`config.mk`:
```
export PLATFORM = ihp-sg13g2
export DESIGN_NAME = instr_encoder
export DESIGN_NICKNAME = d
export VERILOG_FILES = /design/src/rtl/enc_pkg.sv /design/src/rtl/enc_fifo.sv /design/src/rtl/instr_encoder.sv
export SDC_FILE = /design/constraint.sdc
export NUM_CORES = 1
export LEC_CHECK = 0
export BUFFER_PORTS_ARGS = -buffer_cell sg13g2_buf_2
export CAP_MARGIN = 20
export CORE_UTILIZATION = 40
export CTS_BUF_LIST = sg13g2_buf_8
export DETAILED_ROUTE_END_ITERATION = 6
export GPL_ROUTABILITY_DRIVEN = 0
export SYNTH_ARGS = -nofsm -noshare
export SYNTH_HDL_FRONTEND = slang
export SYNTH_SLANG_ARGS = --single-unit
```
`constraint.sdc`:
```
create_clock -name clk -period 3.1 [get_ports clk]
set_input_delay 0.31 -clock clk [delete_from_list [all_inputs] [get_ports clk]]
set_output_delay 0.31 -clock clk [all_outputs]
set_load 0.01 [all_outputs]
```
`src/rtl/enc_pkg.sv`:
```
// ----------------------------------------------------------------------------
// enc_pkg
//   Shared definitions for the instruction encoder. The instruction field
//   widths and bit positions are also used by the fetch decoder. The package
//   provides the decoded-field struct, the encoder state and error-code enums,
//   and the function that packs fields into an instruction word.
// ----------------------------------------------------------------------------
package enc_pkg;

    localparam int INSTR_W   = 32;
    localparam int OP_W      = 4;
    localparam int REG_W     = 3;
    localparam int IMM_W     = 17;
    localparam int IMM_ENC_W = 16;

    localparam int OP_LSB    = 28;
    localparam int COND_BIT  = 27;
    localparam int RVD_BIT   = 26;
    localparam int RVS_BIT   = 25;
    localparam int RND_LSB   = 22;
    localparam int RNSA_LSB  = 19;
    localparam int RNSB_LSB  = 16;
    localparam int IMM_LSB   = 0;

    typedef struct packed {
        logic [OP_W-1:0]  op;
        logic             cond;
        logic             rvd;
        logic             rvs;
        logic [REG_W-1:0] rnd;
        logic [REG_W-1:0] rnsa;
        logic [REG_W-1:0] rnsb;
        logic [IMM_W-1:0] imm;
    } instr_fields_t;

    typedef enum logic [1:0] {
        ST_IDLE = 2'd0,
        ST_LOAD = 2'd1,
        ST_ERR  = 2'd2
    } enc_state_e;

    typedef enum logic [1:0] {
        ERR_NONE     = 2'b00,
        ERR_CONFLICT = 2'b01,
        ERR_OVERFLOW = 2'b10
    } enc_err_e;

    // Bit 16 belongs to rnsb[0]; imm[16] has no slot in the word.
    function automatic logic [INSTR_W-1:0] pack_fields(input instr_fields_t f);
        logic [INSTR_W-1:0] w;
        w = {INSTR_W{1'b0}};
        w[OP_LSB +: OP_W]         = f.op;
        w[COND_BIT]               = f.cond;
        w[RVD_BIT]                = f.rvd;
        w[RVS_BIT]                = f.rvs;
        w[RND_LSB +: REG_W]       = f.rnd;
        w[RNSA_LSB +: REG_W]      = f.rnsa;
        w[RNSB_LSB +: REG_W]      = f.rnsb;
        w[IMM_LSB +: IMM_ENC_W]   = f.imm[IMM_ENC_W-1:0];
        return w;
    endfunction

endpackage

```
`src/rtl/enc_fifo.sv`:
```
// ----------------------------------------------------------------------------
// enc_fifo
//   Synchronous FIFO holding packed instruction words between the field
//   stream and the instruction-memory write port.
// Ports:
//   clk, rst_n      clock, asynchronous active-low reset
//   flush           synchronous clear of all entries
//   push, din       write one entry (ignored when full)
//   pop             remove head entry (ignored when empty)
//   dout            head entry
//   full, empty     occupancy flags
//   count           number of entries held (0..DEPTH)
// ----------------------------------------------------------------------------
module enc_fifo #(
    parameter int WIDTH = 32,
    parameter int DEPTH = 4
) (
    input  logic                     clk,
    input  logic                     rst_n,
    input  logic                     flush,
    input  logic                     push,
    input  logic [WIDTH-1:0]         din,
    input  logic                     pop,
    output logic [WIDTH-1:0]         dout,
    output logic                     full,
    output logic                     empty,
    output logic [$clog2(DEPTH):0]   count
);

    localparam int AW = $clog2(DEPTH);
    localparam int CW = AW + 1;

    logic [WIDTH-1:0] mem_r [DEPTH];
    logic [AW-1:0]    wr_ptr_r;
    logic [AW-1:0]    rd_ptr_r;
    logic [CW-1:0]    count_r;
    logic             push_ok_s;
    logic             pop_ok_s;

    // Qualify requests against the occupancy flags.
    always_comb begin
        push_ok_s = push && !full;
        pop_ok_s  = pop && !empty;
    end

    // Pointer and occupancy bookkeeping; pointers wrap because DEPTH is a power of 2.
    always_ff @(posedge clk or negedge rst_n) begin
        if (!rst_n) begin
            wr_ptr_r <= {AW{1'b0}};
            rd_ptr_r <= {AW{1'b0}};
            count_r  <= {CW{1'b0}};
        end else if (flush) begin
            wr_ptr_r <= {AW{1'b0}};
            rd_ptr_r <= {AW{1'b0}};
            count_r  <= {CW{1'b0}};
        end else begin
            if (push_ok_s) begin
                wr_ptr_r <= wr_ptr_r + AW'(1);
            end
            if (pop_ok_s) begin
                rd_ptr_r <= rd_ptr_r + AW'(1);
            end
            case ({push_ok_s, pop_ok_s})
                2'b10:   count_r <= count_r + CW'(1);
                2'b01:   count_r <= count_r - CW'(1);
                default: count_r <= count_r;
            endcase
        end
    end

    // Entry storage, cleared on reset so the head never shows stale data.
    always_ff @(posedge clk or negedge rst_n) begin
        if (!rst_n) begin
            for (int i = 0; i < DEPTH; i++) begin
                mem_r[i] <= {WIDTH{1'b0}};
            end
        end else if (push_ok_s && !flush) begin
            mem_r[wr_ptr_r] <= din;
        end
    end

    // Flag and head decode from registered state.
    always_comb begin
        dout  = mem_r[rd_ptr_r];
        full  = (count_r == CW'(DEPTH));
        empty = (count_r == {CW{1'b0}});
        count = count_r;
    end

endmodule

```
`src/rtl/instr_encoder.sv`:
```
// ----------------------------------------------------------------------------
// instr_encoder
//   Packs decoded instruction fields into 32-bit words and writes them into
//   instruction memory from base_addr upward, with a small word buffer,
//   backpressure on both sides and sticky error reporting.
// Configuration macro:
//   ENC_CHECK_EN  when defined, a beat whose imm[16] differs from rnsb[0]
//                 is rejected (not written) and the session enters ERR with
//                 err_code 01. When undefined, imm[16] is dropped silently.
// Ports:
//   clk, rst_n                      clock, asynchronous active-low reset
//   start, base_addr                begin a session at base_addr (IDLE/ERR only)
//   in_valid, in_ready              field-beat handshake
//   op, cond, rvd, rvs, rnd, rnsa,
//   rnsb, imm, in_last              instruction fields, end-of-program marker
//   mem_we, mem_addr, mem_wdata,
//   mem_ready                       imem write handshake
//   busy, done, err, err_code       session status
//   word_count                      words written this session
// ----------------------------------------------------------------------------
module instr_encoder
    import enc_pkg::*;
#(
    parameter int ADDR_W     = 10,
    parameter int FIFO_DEPTH = 4
) (
    input  logic              clk,
    input  logic              rst_n,
    input  logic              start,
    input  logic [ADDR_W-1:0] base_addr,
    input  logic              in_valid,
    output logic              in_ready,
    input  logic [3:0]        op,
    input  logic              cond,
    input  logic              rvd,
    input  logic              rvs,
    input  logic [2:0]        rnd,
    input  logic [2:0]        rnsa,
    input  logic [2:0]        rnsb,
    input  logic [16:0]       imm,
    input  logic              in_last,
    output logic              mem_we,
    output logic [ADDR_W-1:0] mem_addr,
    output logic [31:0]       mem_wdata,
    input  logic              mem_ready,
    output logic              busy,
    output logic              done,
    output logic              err,
    output logic [1:0]        err_code,
    output logic [ADDR_W:0]   word_count
);

    localparam int CNT_W = $clog2(FIFO_DEPTH) + 1;
    localparam logic [ADDR_W-1:0] ADDR_MAX = {ADDR_W{1'b1}};

    enc_state_e        state_r;
    enc_state_e        state_s;
    logic [ADDR_W-1:0] addr_r;
    logic [ADDR_W:0]   word_count_r;
    logic              last_seen_r;
    enc_err_e          err_code_r;

    instr_fields_t     fields_s;
    logic [31:0]       word_s;
    logic              conflict_s;
    logic              in_ready_s;
    logic              accept_s;
    logic              push_s;
    logic              mem_we_s;
    logic              pop_s;
    logic              start_ok_s;
    logic              flush_s;
    logic [CNT_W-1:0]  count_after_s;
    logic              overflow_s;
    logic              done_s;

    logic [31:0]       fifo_dout_s;
    logic              fifo_full_s;
    logic              fifo_empty_s;
    logic [CNT_W-1:0]  fifo_count_s;

`ifdef ENC_CHECK_EN
    // Field-conflict detector: bit 16 cannot carry both rnsb[0] and imm[16].
    always_comb begin
        conflict_s = (imm[16] != rnsb[0]);
    end
`else
    logic imm_hi_unused_s;

    // imm[16] has no slot in the word and is not checked in this build.
    always_comb begin
        conflict_s      = 1'b0;
        imm_hi_unused_s = imm[16];
    end
`endif

    // Handshake, buffer control and error detection, all from registered state.
    always_comb begin
        fields_s   = {op, cond, rvd, rvs, rnd, rnsa, rnsb, imm};
        word_s     = pack_fields(fields_s);
        in_ready_s = (state_r == ST_LOAD) && !fifo_full_s && !last_seen_r;
        accept_s   = in_valid && in_ready_s;
        push_s     = accept_s && !conflict_s;
        mem_we_s   = (state_r == ST_LOAD) && !fifo_empty_s;
        pop_s      = mem_we_s && mem_ready;
        start_ok_s = start && (state_r != ST_LOAD);
        flush_s    = start_ok_s || (state_r == ST_ERR);
        // Occupancy after this cycle's push/pop decides whether work remains
        // once the last address has been written.
        count_after_s = fifo_count_s + CNT_W'(push_s) - CNT_W'(pop_s);
        overflow_s    = pop_s && (addr_r == ADDR_MAX) &&
                        ((count_after_s != {CNT_W{1'b0}}) || !last_seen_r);
        done_s        = (state_r == ST_LOAD) && last_seen_r && fifo_empty_s;
    end

    // Next-state logic for the session controller.
    always_comb begin
        state_s = state_r;
        case (state_r)
            ST_IDLE: begin
                if (start) begin
                    state_s = ST_LOAD;
                end else begin
                    state_s = ST_IDLE;
                end
            end
            ST_LOAD: begin
                if (accept_s && conflict_s) begin
                    state_s = ST_ERR;
                end else if (overflow_s) begin
                    state_s = ST_ERR;
                end else if (done_s) begin
                    state_s = ST_IDLE;
                end else begin
                    state_s = ST_LOAD;
                end
            end
            ST_ERR: begin
                if (start) begin
                    state_s = ST_LOAD;
                end else begin
                    state_s = ST_ERR;
                end
            end
            default: state_s = ST_IDLE;
        endcase
    end

    // State register.
    always_ff @(posedge clk or negedge rst_n) begin
        if (!rst_n) begin
            state_r <= ST_IDLE;
        end else begin
            state_r <= state_s;
        end
    end

    // Session datapath: write address, word counter, end marker, error code.
    always_ff @(posedge clk or negedge rst_n) begin
        if (!rst_n) begin
            addr_r       <= {ADDR_W{1'b0}};
            word_count_r <= {(ADDR_W+1){1'b0}};
            last_seen_r  <= 1'b0;
            err_code_r   <= ERR_NONE;
        end else if (start_ok_s) begin
            addr_r       <= base_addr;
            word_count_r <= {(ADDR_W+1){1'b0}};
            last_seen_r  <= 1'b0;
            err_code_r   <= ERR_NONE;
        end else if (state_r == ST_LOAD) begin
            if (pop_s) begin
                word_count_r <= word_count_r + (ADDR_W+1)'(1);
                // The address saturates at the top of memory; overflow handles the rest.
                if (addr_r != ADDR_MAX) begin
                    addr_r <= addr_r + ADDR_W'(1);
                end
            end
            if (accept_s && in_last) begin
                last_seen_r <= 1'b1;
            end
            if (accept_s && conflict_s) begin
                err_code_r <= ERR_CONFLICT;
            end else if (overflow_s) begin
                err_code_r <= ERR_OVERFLOW;
            end
        end
    end

    enc_fifo #(
        .WIDTH (32),
        .DEPTH (FIFO_DEPTH)
    ) u_fifo (
        .clk   (clk),
        .rst_n (rst_n),
        .flush (flush_s),
        .push  (push_s),
        .din   (word_s),
        .pop   (pop_s),
        .dout  (fifo_dout_s),
        .full  (fifo_full_s),
        .empty (fifo_empty_s),
        .count (fifo_count_s)
    );

    // Output decode; write data is forced to zero whenever no write is requested.
    always_comb begin
        in_ready   = in_ready_s;
        mem_we     = mem_we_s;
        mem_addr   = addr_r;
        mem_wdata  = mem_we_s ? fifo_dout_s : 32'h0000_0000;
        busy       = (state_r == ST_LOAD);
        done       = done_s;
        err        = (state_r == ST_ERR);
        err_code   = err_code_r;
        word_count = word_count_r;
    end

endmodule
```
==> results of run 1 <==
==> worst reg2reg max path, stage delays in order (launching register included) <==
cell and delay [ps]:
dfrbpq_1 220, nand2b_1 210, inv_2 70, nand3b_1 130, nor2_2 160, nand3b_1 450, buf_2 270, buf_1 220
mux2_1 180
==> logic make-up (layout without fill, tap and decap cells) <==
| family | count (synthesis) | after routing | share of synthesized area |
|---|---|---|---|
| XOR/XNOR | 16 | 16 | 0.01711 |
| other | 1 | 1 | 0.0005348 |
| flip-flops | 160 | 160 | 0.5775 |
| AND/OR/NAND/NOR | 123 | 123 | 0.08382 |
| buffers and inverters | 49 | 230 | 0.03516 |
| AO/OA/AOI/OAI | 28 | 28 | 0.01938 |
| multiplexers | 163 | 163 | 0.2664 |
==> Yosys cell counts <==
library cell,instances
dfrbpq_1,160
mux2_1,130
and2_1,38
mux4_1,33
nor2_1,23
nand2_1,18
buf_1,17
o21ai_1,15
buf_4,12
inv_1,12
a21oi_1,10
xor2_1,10
nand3_1,9
nand4_1,7
nor3_1,6
xnor2_1,6
buf_2,4
nand3b_1,4
buf_8,3
nor2b_1,3
a22oi_1,2
and3_1,2
and4_1,2
nand2b_1,2
nor2_2,2
nor3_2,2
nor4_2,2
or3_1,2
a21oi_2,1
inv_2,1
or2_1,1
tielo,1
==> final cells by class <==
type                       instances  share of cell area
multi-input combinational        330              0.3334
clock buffer                      49             0.07342
sequential                       160              0.4979
inverter                          13            0.004610
timing repair buffer             168             0.09013
tie                                1           0.0004610
==> state kept, by name (all words and copies together), names as in the netlist <==
register         cells
u_fifo.wr_ptr_r      2
u_fifo.count         3
state_r              2
word_count          11
last_seen_r          1
mem_addr            10
u_fifo.rd_ptr_r      2
u_fifo.mem_r       128
err_code             1
==> metrics by stage <==
step | total power [W] | area, µm² | cells | hold WS (ps) | utilization
floorplan | 0.005969 | 13570 | 540 | 288.8 | -
global placement | 0.006649 | 14590 | 672 | 288.0 | 0.4373
detailed placement | 0.006729 | 14590 | 672 | 288.3 | 0.4373
CTS | 0.008506 | 15740 | 721 | 147.0 | 0.4719
global route | 0.008826 | 15740 | 721 | 145.3 | 0.4719
finish | 0.008432 | 15740 | 721 | 170.6 | 0.4719
==> per-layer routing <==
layer | share of wire | up-vias | GRT usage
Metal1 | - | 2461 | -
Metal2 | 0.52 | 2280 | 0.1677
Metal3 | 0.48 | 22 | 0.1190
Metal4 | 0.0034 | 0 | 0
Metal5 | 0 | - | 0
==> worst min path at each step <==
stage	startpoint	to	slack, ps
after floorplan	last_seen_r	last_seen_r	290
after global placement	err_code[1]	err_code[1]	290
after detailed placement	err_code[1]	err_code[1]	290
after CTS	base_addr[1]	mem_addr[1]	150
after global routing	base_addr[3]	mem_addr[3]	150
final	base_addr[5]	mem_addr[5]	170
==> where the power goes <==
group,switching [W],internal [W]
logic,0.000910,0.00136
registers,0.000366,0.00403
clock network,0.000604,0.00115
==> key figures, run 1 <==
Outcome
  – Status: finished with violations
  – Failing checks: max-fanout violations

Logic synthesis
  – Synth warnings: 1
  – Synth top area share: 0.5775
  – #FFs+latches synth: 160
  – Cells after synthesis: 540
  – Synth Cell Area: 13570 µm²
  – Count of cell types in the netlist: 32
  – Most area-consuming cells after synthesis: dfrbpq_1, mux2_1, mux4_1
  – Post-Syn Area per Cell: 25.13 µm²
  – Yosys top cell by area: dfrbpq_1
  – Post-Syn Nets: 589
  – Register area share after synthesis: 0.5775

Worst setup path
  – Critical Path RT: 2790 ps
  – R2R cell count: 8
  – WS Path Type: reg2out
  – CP startpoint kind: register
  – RR Endpoint: u_fifo.mem_r[73]
  – Reg2Reg Setup Slack: 1070 ps
  – Setup crit start: state_r[0]
  – Slowest-stage cell, CP: nor2_1
  – Top Family by Delay on Critical Path: simple AND/OR/NAND/NOR gates
  – Critical path, cell by cell: nand2b_1, nor2_1, buf_1, buf_1, and2_1, buf_2
  – Crit Path Max Fanout: 8
  – Worst Setup EP: mem_wdata[18]
  – WP depth: 6
  – Reg2reg start: state_r[0]
  – Worst Path Arrival: 1830 ps
  – CP max stage delay: 390 ps
  – Crit. End Element: output port
  – CP Buf/Inv Count: 3
  – Crit path top cell by count: buf_1

Clocking
  – Depth of the CTS H-tree: 5
  – CTS tree: done
  – Post-CTS Resized: 0
  – CTS Buf Count: 49
  – Post-CTS setup buffer count: 0
  – Root Driver: buf_8
  – Maximum buffer depth of the clock tree: 3
  – Clock Latency Late Sink: 300 ps
  – Clock Sinks: 160
  – CTS Hold Buffers Added: 0
  – Clock-pin slew on the worst setup and hold paths: 30 ps

Timing
  – Max-fanout violation count: 1
  – Post-route worst setup slack: 964.5 ps
  – Final Max Slew Viols: 0
  – Clock skew: 3.919 ps
  – Hold Violations, Final: 0
  – Tcrit/Tclk final: 0.6889
  – Headroom to the max-slew limit: 0.8066
  – Count of final setup violators: 0
  – Sum of negative setup slack: 0 ps
  – Final worst path period need: 2135 ps
  – RSZ-0062 raised after global routing: false
  – Worst-margin pin slew: 485.0 ps
  – Fmax: 0.4683 GHz

GRT
  – Vias in the first global route: 5399
  – First-pass GRT wire length: 38690 µm
  – GR Overflow Total: 0
  – Pin count of the biggest net entering global routing: 17
  – Initial antenna violation count: 0
  – GRT Util Overall: 0.07051

Detailed routing
  – Drt total wl: 25020 µm
  – Antenna-violating nets left: 0
  – Metal4 WL: 86 µm
  – Wire length on Metal2: 12920 µm
  – Drt wl/cell: 34.70 µm
  – Via Count: 4763
  – Vias per cell: 6.606
  – Routed wl Metal3: 12020 µm
  – Number of remaining DRC errors: 0
  – First drt pass iteration count: 4
  – DRT iter0 DRCs: 174

Pwr
  – PwrDens: 535.6 nW/µm²
  – Lkg Pwr: 1216 nW
  – Peak VDD IR: 16760 µV

Die
  – Die span in x: 219.2 µm
  – I/O pins: 109
  – Core Box Area: 33360 µm²
  – Core Rows: 48
  – Initial Utilization: 0.4069
  – Tapcell count: 0
  – Die H: 219.2 µm
  – Die ar.: 48050 µm²

Job
  – Max Cap Viol: 0

Worst hold path
  – Hold path depth: 3
  – Hold Path Class: in2reg

Cells and area
  – N_diodes: 0
  – Share of cells above drive strength 1: 0.2316
  – Syn-to-layout area delta: 15.99%
  – Sequential cell area: 7838 µm²
  – Most common cell after layout, fill and taps aside: dfrbpq_1
  – Most frequent cells in the layout: dfrbpq_1, mux2_1, buf_2
  – Fillers: 1846
  – Multi-input gate area: 5249 µm²
  – Fin nets: 772

Placed design
  – DP HPWL: 18770 µm
  – Place WS: 1051 ps
  – IO Port Bufs: 106
Note: power is estimated with default switching activity, not from simulation.
==> run 2, diff against run 1 <==
clock period = 1.75 ns   (was 3.1 ns; I/O delays follow)
==> key figures, run 2 (synthesized netlist as in run 1, its figures left out) <==
Worst hold path
  – Hold Startpoint: base_addr[0]
  – Hold Path Class: in2reg

Worst setup path
  – Critical path, cell by cell: buf_4, buf_2, mux4_1, and2_1, buf_2
  – CP startpoint kind: register
  – Top Family by Delay on Critical Path: buffers and inverters
  – CP Buf/Inv Count: 3 (unchanged)
  – WS Path Type: reg2out
  – Reg2Reg Setup Slack: 200 ps (-870 ps)
  – Slowest-stage cell, CP: dfrbpq_1
  – Crit. End Element: output port
  – Worst Path Arrival: 1450 ps (-380 ps)
  – Critical Path RT: 1570 ps (-1220 ps)
  – Crit path top cell by count: buf_2
  – Crit Path Max Fanout: 7 (-1)
  – CP max stage delay: 320 ps (-70 ps)
  – Reg2reg start: state_r[0]
  – Setup crit start: u_fifo.rd_ptr_r[0]

Timing
  – Worst-margin pin slew: 301.0 ps (-184.0 ps)
  – Count of final setup violators: 0 (unchanged)
  – Fmax: 0.6146 GHz
  – Headroom to the max-slew limit: 0.8800 (+0.07338)
  – Final hold slack: 36.04 ps (-134.6 ps)
  – Clock skew: 3.617 ps (-0.3020 ps)
  – Max-fanout violation count: 1 (unchanged)
  – Hold Violations, Final: 0 (unchanged)
  – RSZ-0062 raised after global routing: false
  – Tcrit/Tclk final: 0.9298
  – Final Max Slew Viols: 0 (unchanged)
  – Sum of negative setup slack: 0 ps (unchanged)
  – Final worst path period need: 1627 ps

Clocking
  – CTS tree: done
  – CTS Hold Buffers Added: 0 (unchanged)
  – Clock Latency Late Sink: 300 ps (about the same)
  – Maximum buffer depth of the clock tree: 3 (unchanged)
  – Post-CTS Resized: 0 (unchanged)
  – Clock-pin slew on the worst setup and hold paths: 30 ps (about the same)
  – Root Driver: buf_8
  – CTS Buf Count: 49 (unchanged)
  – Clock Sinks: 160 (unchanged)
  – Depth of the CTS H-tree: 5 (unchanged)

Placed design
  – DP HPWL: 19320 µm (+3.0%)
  – Number of instances in the placed design: 688 (+2.4%)
  – IO Port Bufs: 106 (unchanged)

GRT
  – Vias in the first global route: 5450 (+0.94%)
  – Busiest grt layer: Metal2
  – GR Util Metal4: 0 (unchanged)
  – GR Util Metal2: 0.1732 (+0.005491)
  – Pin count of the biggest net entering global routing: 17 (unchanged)
  – First-pass GRT wire length: 39390 µm (+1.8%)
  – Initial antenna violation count: 0 (unchanged)
  – GR Overflow Total: 0 (unchanged)
  – Global routing usage on Metal3: 0.1175 (-0.001499)
  – GRT Util Overall: 0.07129 (+0.0007859)

Cells and area
  – Multi-input gate area: 5249 µm² (unchanged)
  – Sequential cell area: 7838 µm² (unchanged)
  – Final Core Density: 0.4788 (+0.006908)
  – Syn-to-layout area delta: 17.69%
  – Most common cell after layout, fill and taps aside: dfrbpq_1
  – Fillers: 1850 (+0.22%)
  – Share of cells above drive strength 1: 0.2544 (+0.02278)
  – Biggest register: u_fifo.mem_r
  – Most frequent cells in the layout: dfrbpq_1, mux2_1, buf_2
  – N_diodes: 0 (unchanged)
  – Max reg flops: 128 (unchanged)
  – Non-filler cells in the finished layout: 739 (+2.5%)
  – Fin nets: 790 (+2.3%)

Die
  – Core Box Area: 33360 µm² (unchanged)
  – Initial Utilization: 0.4069 (unchanged)
  – Core Rows: 48 (unchanged)
  – Die H: 219.2 µm (unchanged)
  – Die ar.: 48050 µm² (unchanged)
  – Die span in x: 219.2 µm (unchanged)
  – I/O pins: 109 (unchanged)
  – Tapcell count: 0 (unchanged)

Pwr
  – Switching Fraction: 0.2241 (+0.001205)
  – Pint: 0.01168 W (+78%)
  – Lkg Pwr: 1201 nW (-1.2%)
  – Peak VDD IR: 29420 µV (+76%)
  – Flop pwr share: 0.518 (-0.004)
  – Clock share of power: 0.206 (-0.003)
  – Combinational share of power: 0.275 (+0.005)
  – Power, Total: 0.01505 W (+78%)
  – Net load switching power: 0.003372 W (+79%)
  – PwrDens: 942.2 nW/µm² (+76%)

Outcome
  – Failing checks: max-fanout violations
  – Status: finished with violations

Detailed routing
  – First drt pass iteration count: 4 (unchanged)
  – Drt wl/cell: 34.50 µm (-0.58%)
  – Number of remaining DRC errors: 0 (unchanged)
  – Antenna-violating nets left: 0 (unchanged)
  – DRT iter0 DRCs: 190 (+9.2%)
  – Via Count: 4833 (+1.5%)
  – Vias per cell: 6.540 (-1.0%)
  – Drt total wl: 25490 µm (+1.9%)

Job
  – Max Cap Viol: 0 (unchanged)
[run 2: metal layers]
metal / up-vias / part of all wire / wire, µm
Metal5: - / 0 / 0
Metal4: 0 / 0.0076 / 195
Metal3: 48 / 0.46 / 11660
Metal2: 2281 / 0.53 / 13640
Metal1: 2504 / - / -
[run 2: worst register-to-register path: stages, from the launching register on]
cell      delay, ps
dfrbpq_1        220
nand2b_1        100
buf_1           150
nor3_1          160
nand2_1         140
nor3_2          140
buf_1           290
mux2_1          230
[run 2: path summary, 6_finish.rpt]
| kind | to | cells after the start |
|---|---|---|
| max in group asynchronous | u_fifo.mem_r[46] | 4 |
| worst max-delay path | mem_wdata[20] | 5 |
| worst min-delay path | mem_addr[0] | 3 |
| worst max register to register | u_fifo.mem_r[120] | 7 |
| min in group asynchronous | u_fifo.mem_r[118] | 1 |
| worst min register to register | err_code[1] | 2 |
[run 2: layout make-up]
cell class                 count  area share
inverter                      13    0.004544
tie                            1   0.0004544
timing repair buffer         186      0.1033
clock buffer                  49     0.07236
sequential                   160      0.4907
multi-input combinational    330      0.3286
[run 2: repair_timing]
action                     CTS  global route
pin swaps                    0             1
cloned                       0             0
setup endpoints to repair   17            19
setup buffers                1             1
[run 2: metrics by stage]
step                setup slack [ps]  cell area, µm²
floorplan                      483.8           13570
global placement               263.7           14800
detailed placement             211.8           14800
CTS                            79.74           15960
global route                   7.779           15970
finish                         122.8           15970
[run 2: power groups by stage]
stage	Combinational [W]	Sequential, W	Clock [W]
4_1_cts	0.00420	0.00781	0.00316
5_1_grt	0.00449	0.00793	0.00332
3_5_place_dp	0.00415	0.00785	0
6_report	0.00414	0.00780	0.00311
2_1_floorplan	0.00297	0.00761	0
3_3_place_gp	0.00407	0.00776	0
==> run 3, diff against run 2 <==
clock period = 1.99 ns   (was 1.75 ns; I/O delays follow)
==> key figures, run 3 (synthesized netlist as in run 1, its figures left out) <==
Clocking
  – Clock Latency Late Sink: 300 ps (about the same)
  – Maximum buffer depth of the clock tree: 3 (unchanged)
  – CTS tree: done
  – CTS Buf Count: 49 (unchanged)
  – CTS Hold Buffers Added: 0 (unchanged)
  – Clock-pin slew on the worst setup and hold paths: 30 ps (about the same)
  – Clock Sinks: 160 (unchanged)
  – Root Driver: buf_8
  – Post-CTS setup buffer count: 0 (-1)
  – Depth of the CTS H-tree: 5 (unchanged)
  – Post-CTS Resized: 0 (unchanged)

Die
  – Die span in x: 219.2 µm (unchanged)
  – Core Box Area: 33360 µm² (unchanged)
  – Die ar.: 48050 µm² (unchanged)
  – I/O pins: 109 (unchanged)
  – Tapcell count: 0 (unchanged)
  – Initial Utilization: 0.4069 (unchanged)
  – Core Rows: 48 (unchanged)
  – Die H: 219.2 µm (unchanged)

Cells and area
  – Fin nets: 793 (+0.38%)
  – Biggest register: u_fifo.mem_r
  – Fillers: 1840 (-0.54%)
  – Most common cell after layout, fill and taps aside: dfrbpq_1
  – N_diodes: 0 (unchanged)
  – Syn-to-layout area delta: 17.27%
  – Share of cells above drive strength 1: 0.2372 (-0.01720)
  – Most frequent cells in the layout: dfrbpq_1, mux2_1, buf_2
  – Max reg flops: 128 (unchanged)

Worst setup path
  – Reg2Reg Setup Slack: 310 ps (+110 ps)
  – R2R cell count: 8 (+1)
  – CP max stage delay: 260 ps (-60 ps)
  – Worst Path Arrival: 1590 ps (+140 ps)
  – CP startpoint kind: register
  – RR Endpoint: u_fifo.mem_r[65]
  – Worst Setup EP: mem_wdata[20]
  – WS Path Type: reg2out
  – Crit. End Element: output port
  – Critical path, cell by cell: nand2b_1, nor2_1, buf_1, buf_1, and2_1, buf_2
  – Crit path top cell by count: buf_1
  – Critical Path RT: 1790 ps (+220 ps)
  – Setup crit start: state_r[0]
  – Slowest-stage cell, CP: buf_1
  – Reg2reg start: state_r[0]
  – Crit Path Max Fanout: 8 (+1)

GRT
  – Initial antenna violation count: 0 (unchanged)
  – GR Overflow Total: 0 (unchanged)
  – GRT Util Overall: 0.07184 (+0.0005441)
  – Vias in the first global route: 5474 (+0.44%)
  – Pin count of the biggest net entering global routing: 17 (unchanged)
  – First-pass GRT wire length: 39540 µm (+0.38%)

Pwr
  – Power, Total: 0.01322 W (-12%)
  – PwrDens: 830.6 nW/µm² (-12%)
  – Peak VDD IR: 7527 µV (-74%)
  – Lkg Pwr: 1208 nW (+0.59%)

Timing
  – Tcrit/Tclk final: 0.8983
  – Fmax: 0.5594 GHz
  – Count of final setup violators: 0 (unchanged)
  – Clock skew: 5.618 ps (+2.002 ps)
  – Sum of negative setup slack: 0 ps (unchanged)
  – Headroom to the max-slew limit: 0.8717 (-0.008289)
  – Worst-margin pin slew: 321.8 ps (+20.78 ps)
  – Hold Violations, Final: 0 (unchanged)
  – Final worst path period need: 1788 ps
  – Final Max Slew Viols: 0 (unchanged)
  – RSZ-0062 raised after global routing: false
  – Max-fanout violation count: 1 (unchanged)
  – Post-route worst setup slack: 202.3 ps (+79.48 ps)

Detailed routing
  – Via Count: 4892 (+1.2%)
  – Drt total wl: 25630 µm (+0.54%)
  – First drt pass iteration count: 4 (unchanged)
  – Antenna-violating nets left: 0 (unchanged)
  – Vias per cell: 6.593 (+0.81%)
  – Number of remaining DRC errors: 0 (unchanged)
  – DRT iter0 DRCs: 183 (-3.7%)
  – Drt wl/cell: 34.54 µm (+0.13%)

Placed design
  – IO Port Bufs: 106 (unchanged)
  – Place WS: 301.7 ps (+89.93 ps)
  – DP HPWL: 19380 µm (+0.32%)

Outcome
  – Failing checks: max-fanout violations
  – Status: finished with violations

Job
  – Max Cap Viol: 0 (unchanged)

Worst hold path
  – Hold Path Class: in2reg
-- run 3: changes by cell type in the layout (fill, tap and decap cells not counted), sizes merged --
| cell | change |
|---|---|
| buf | +3 |
-- run 3: worst max-delay path: cells and delay by family, from the launching register on --
kind	cells	cell delay (ps)
buffers and inverters	3	540
flip-flops	1	220
AND/OR/NAND/NOR	3	520
-- run 3: power by group --
part | internal, W | switching [W] | total [W]
Combinational | 0.00215 | 0.00147 | 0.00362
Clock | 0.00180 | 0.000953 | 0.00275
Sequential | 0.00628 | 0.000559 | 0.00684
Total | 0.0102 | 0.00298 | 0.0132
-- run 3: worst min path at each step --
stage                            start          end  slack [ps]  depth (start not counted)
after global routing      base_addr[7]  mem_addr[7]          30                          3
final                     base_addr[7]  mem_addr[7]          60                          3
after detailed placement   err_code[1]  err_code[1]         290                          2
after CTS                 base_addr[7]  mem_addr[7]          30                          3
after floorplan            last_seen_r  last_seen_r         290                          2
after global placement     err_code[1]  err_code[1]         290                          2
-- run 3: layout make-up --
cell class,instances,area (µm²),share of cell area
clock buffer,49,1156,0.07262
inverter,13,72.58,0.004560
multi-input combinational,330,5249,0.3298
sequential,160,7838,0.4925
tie,1,7.258,0.0004560
timing repair buffer,189,1593,0.1001
-- run 3: per-stage QoR --
step	utilization	cell area [µm²]	instances	hold WS (ps)
final	0.4772	15920	742	56.23
after CTS	0.4772	15920	742	31.65
after global routing	0.4772	15920	742	30.76
after global placement	0.4425	14760	693	291.4
after detailed placement	0.4425	14760	693	288.9
after floorplan	-	13570	540	288.8
-- run 3: routing by layer --
layer / track usage / wire (µm) / vias to the layer above
Metal1: - / - / 2497
Metal2: 0.1762 / 13740 / 2346
Metal3: 0.1171 / 11670 / 47
Metal4: 0 / 215 / 2
Metal5: 0 / 4 / -
